$ cat src/rtl/meduram_bank.sv
// meduram_bank: core-clock storage bank with two write ports and one read port.
// Clears itself after reset (INIT), then serves read-first reads with
// read/write and write/write conflict flags (RUN).
module meduram_bank #(
  parameter int ADDR_WIDTH = 3,
  parameter int DATA_WIDTH = 8
) (
  input  logic                  aclk,
  input  logic                  srst,
  input  logic                  wren0,
  input  logic [ADDR_WIDTH-1:0] wraddr0,
  input  logic [DATA_WIDTH-1:0] wrdata0,
  input  logic                  wren1,
  input  logic [ADDR_WIDTH-1:0] wraddr1,
  input  logic [DATA_WIDTH-1:0] wrdata1,
  input  logic                  rden,
  input  logic [ADDR_WIDTH-1:0] rdaddr,
  output logic [DATA_WIDTH-1:0] rddata,
  output logic [1:0]            rdcollision,
  output logic                  wrcollision,
  output logic                  init_done
);

  localparam int DEPTH = 1 << ADDR_WIDTH;
  localparam logic [ADDR_WIDTH-1:0] LAST_ADDR = ADDR_WIDTH'(DEPTH - 1);

  typedef enum logic {S_INIT, S_RUN} state_t;

  state_t                  state;
  logic [ADDR_WIDTH-1:0]   clr_cnt;
  logic [DATA_WIDTH-1:0]   mem [DEPTH];
  logic                    ww_hit;
  logic [1:0]              rw_hit;

  // Both write ports on one address; port 0 wins, port 1 is dropped.
  assign ww_hit = wren0 & wren1 & (wraddr0 == wraddr1);
  // Per-port read/write overlap; a losing port 1 still counts.
  assign rw_hit = {wren1 & (wraddr1 == rdaddr), wren0 & (wraddr0 == rdaddr)};

  // Storage: clear one word per cycle in INIT, user writes only in RUN.
  // Port 0 is written last so it wins even if the gating were removed.
  always_ff @(posedge aclk) begin
    if (!srst) begin
      if (state == S_INIT) begin
        mem[clr_cnt] <= '0;
      end else begin
        if (wren1 && !ww_hit) mem[wraddr1] <= wrdata1;
        if (wren0)            mem[wraddr0] <= wrdata0;
      end
    end
  end

  // Control FSM plus registered read response and collision pulse.
  // Reads sample mem before this edge's writes land (read-first).
  always_ff @(posedge aclk) begin
    if (srst) begin
      state       <= S_INIT;
      clr_cnt     <= '0;
      init_done   <= 1'b0;
      rddata      <= '0;
      rdcollision <= '0;
      wrcollision <= 1'b0;
    end else if (state == S_INIT) begin
      wrcollision <= 1'b0;
      if (clr_cnt == LAST_ADDR) begin
        state     <= S_RUN;
        init_done <= 1'b1;
      end else begin
        clr_cnt <= clr_cnt + ADDR_WIDTH'(1);
      end
      // Memory not ready yet: answer with zero data and both flags set
      // so the bridge returns an error instead of dropping the read.
      if (rden) begin
        rddata      <= '0;
        rdcollision <= 2'b11;
      end
    end else begin
      wrcollision <= ww_hit;
      if (rden) begin
        rddata      <= mem[rdaddr];
        rdcollision <= rw_hit;
      end
    end
  end

endmodule

$ cat config.mk
export PLATFORM = ihp-sg13g2
export DESIGN_NAME = meduram_bank
export DESIGN_NICKNAME = d
export VERILOG_FILES = /design/src/rtl/meduram_bank.sv
export SDC_FILE = /design/constraint.sdc
export NUM_CORES = 1
export LEC_CHECK = 0
export BUFFER_PORTS_ARGS = -buffer_cell sg13g2_buf_2
export CORE_ASPECT_RATIO = 1.4
export CORE_MARGIN = 30
export CORE_UTILIZATION = 45
export CTS_CLUSTER_SIZE = 5
export DETAILED_ROUTE_END_ITERATION = 7
export PLACE_DENSITY_LB_ADDON = 0.05
export SLEW_MARGIN = 25
export SYNTH_ARGS = -nofsm -noshare
export SYNTH_HDL_FRONTEND = slang
export SYNTH_SLANG_ARGS = --single-unit
$ cat constraint.sdc
create_clock -name aclk -period 3.42 [get_ports aclk]
set_input_delay 0.171 -clock aclk [delete_from_list [all_inputs] [get_ports aclk]]
set_output_delay 0.171 -clock aclk [all_outputs]
set_load 0.02 [all_outputs]
==> results.txt <==
outcome: finished, violations left
failing checks: fanout limit
R2R Path Start: state
WP data required: 3570 ps
CP Cell Sequence: nand3b_1, buf_1, nor2_1, a221oi_1, o21ai_1, o21ai_1
Metal3 wire len: 8400 µm
total grt overflow: 0
max-fanout violation count: 1
Worst-Margin Slew: 998 ps
hold buffers post-CTS: 0
num ports: 42
# port buffers: 41
DR pass1 iterations: 4
crit path launch: state
Final Hold Viols: 0
gr usage total: 6.79%
sequential area share after synthesis: 47.9%
TritonCTS Sinks: 80
Peak Freq: 560 MHz
FF-to-FF setup slack: 1630 ps
DRC errors left: 0
final slew viol count: 0
via density per instance: 6.48
Hold WC Path Type: in -> reg
Max transition margin: 60.2%
Post-Syn Area: 0.00818 mm²
setup TNS: 0 ps
CP arrival: 1940 ps
Die Y: 220 µm
Metal4 Routed Length: 1020 µm
post-cts sizing count: 0
Maximum Capacitance Violations: 0
Cell Rows: 42
WL Metal2: 9610 µm
core area: 0.0180 mm²
crit path capture type: flop
clock skew: 6.58 ps
area delta synth->final: 15.0%
Setup crit end: mem[2][2]
commonest non-fill, non-tap cells in the layout: 80 x dfrbpq_1, 80 x tiehi, 77 x inv_1
post-synthesis cell count: 478
PD cells: 299 mW/mm²
vias in the first global route: 3,754
crit path max fanout: 8
antenna violations before repair: 0
Period minus WS final: 1790 ps
WS Path Type: reg -> reg
Initial Utilization: 45.5%
CTS Buffer Depth: 2
Nets: 608
share of cells above drive strength 1: 11.6%
Buf/Inv on CP: 1
TAP cells: 0
Final Power: 0.00281 W
CP Depth: 6
placer congestion estimate: 0.544
final setup violation count: 0
crit share post-route: 52.3%
register area: 0.00392 mm²
critical path launch point type: flop
vias after detailed routing: 3,733
Yosys warning count: 1
post-route ant nets: 0
Post-DP HPWL: 14,000 µm
flops & latches, synth: 80
final core occ: 52.3%
Syn Area/Cell: 17.1 µm²
clock latency on the worst-skew pair: 300 ps
Die Wd: 174 µm
Iter 0 DRT Violations: 234
most frequent CP cell: o21ai_1
Worst Reg-to-Reg Cells: 6
RSZ-0062 raised after global routing: no
Synth cell types: 31
Reg clk slew, reported paths: 30 ps
H-tree Lvls: 4
CTS tree: built
Multi-input gate area: 0.00324 mm²
worst stage delay on the critical path: 540 ps
WL/cell: 33.0 µm
delay-heaviest family, CP: compound AO/OA/AOI/OAI gates
highest metal used: Metal4
ANT cells: 0
Pleak: 579 nW
Fill cells: 1,041
Setup Buffers After CTS: 0
Reg2Reg Capture Point: mem[2][2]
die area: 0.0382 mm²
root buffer cell: buf_8
Detailed Route WL: 19,000 µm
Worst path slowest cell: o21ai_1
largest net degree at the start of global routing: 17
cts bufs inserted: 17
global-route wire length before repair: 28,300 µm
worst vdd ir: 6.99 mV
-- worst min path at each step --
| stage | cells past startpoint | from | to | slack [ps] |
|---|---|---|---|---|
| finish | 3 | wren1 | rdcollision[1] | 60 |
| global route | 3 | wren1 | rdcollision[1] | 50 |
| CTS | 3 | wren1 | rdcollision[1] | 50 |
| detailed placement | 2 | init_done | init_done | 280 |
| global placement | 2 | init_done | init_done | 280 |
| floorplan | 2 | mem[3][0] | mem[3][0] | 280 |
-- registers in the layout, summed over array words and instances (netlist names) --
signal and count:
init_done 1, state 1, rddata 8, wrcollision 1
mem 64, clr_cnt 3, rdcollision 2
-- Yosys cell counts --
master / number / share of area, %
xor2_1: 3 / 0.53
mux4_1: 16 / 7.5
nand3_1: 1 / 0.11
nor2b_1: 5 / 0.55
mux2_1: 8 / 1.8
nand2b_1: 4 / 0.44
a21oi_1: 5 / 0.55
buf_4: 9 / 1.6
buf_8: 4 / 1.2
or2_1: 2 / 0.22
nor3_1: 4 / 0.44
nor2_1: 24 / 2.1
nand3b_1: 3 / 0.47
buf_16: 1 / 0.55
nor4_1: 6 / 0.80
and3_1: 2 / 0.31
and2_1: 6 / 0.67
nand2_1: 3 / 0.27
a22oi_1: 74 / 9.8
buf_1: 32 / 2.8
a221oi_1: 4 / 0.71
o21ai_1: 75 / 8.3
nand4_1: 2 / 0.27
dfrbpq_1: 80 / 48
xnor2_1: 7 / 1.2
buf_2: 10 / 1.1
or4_1: 1 / 0.18
nor4_2: 8 / 2.1
nand2b_2: 1 / 0.18
tiehi: 1 / 0.089
inv_1: 77 / 5.1
-- logic make-up after synthesis --
group | count (synthesis) | synth area share [%]
xor gates and xnor gates | 10 | 1.78
DFF | 80 | 47.9
buffers and inverters | 133 | 12.4
AOI/OAI and AO/OA | 158 | 19.4
muxes | 24 | 9.23
other | 1 | 0.0888
and+or+nand+nor | 72 | 9.17
-- power by group --
part / switching [W] / internal, W / total [W]
registers: 0.0000565 / 0.00148 / 0.00153
clock network: 0.000306 / 0.000699 / 0.00101
logic: 0.000145 / 0.000132 / 0.000276
-- layout make-up --
type | instances | area share [%]
flip-flops and latches | 80 | 41.7
multi-input cells | 264 | 34.4
clock buffers | 17 | 7.97
tie cells | 80 | 6.18
repair buffers | 58 | 5.27
inverters | 77 | 4.46
-- worst reg2reg max path: stages, from the launching register on --
cell and delay [ps]:
dfrbpq_1 270, nand3b_1 290, buf_1 180, nor2_1 80, a221oi_1 140, o21ai_1 540
o21ai_1 140
-- per-layer routing --
metal   vias up  track usage [%]
Metal5        -                0
Metal4        0            0.187
Metal3      115             10.3
Metal2     1752             17.5
Metal1     1866                -
-- through the flow --
| stage | cell area [µm²] | setup WS, ps | hold slack, ps | instances |
|---|---|---|---|---|
| after floorplan | 8750 | 2220 | 277 | 557 |
| after global placement | 8650 | 1460 | 275 | 559 |
| after detailed placement | 8650 | 1400 | 282 | 559 |
| after CTS | 9400 | 1640 | 50.0 | 576 |
| after global routing | 9400 | 1400 | 51.2 | 576 |
| final | 9400 | 1630 | 58.1 | 576 |
(Power assumes the default switching activity.)
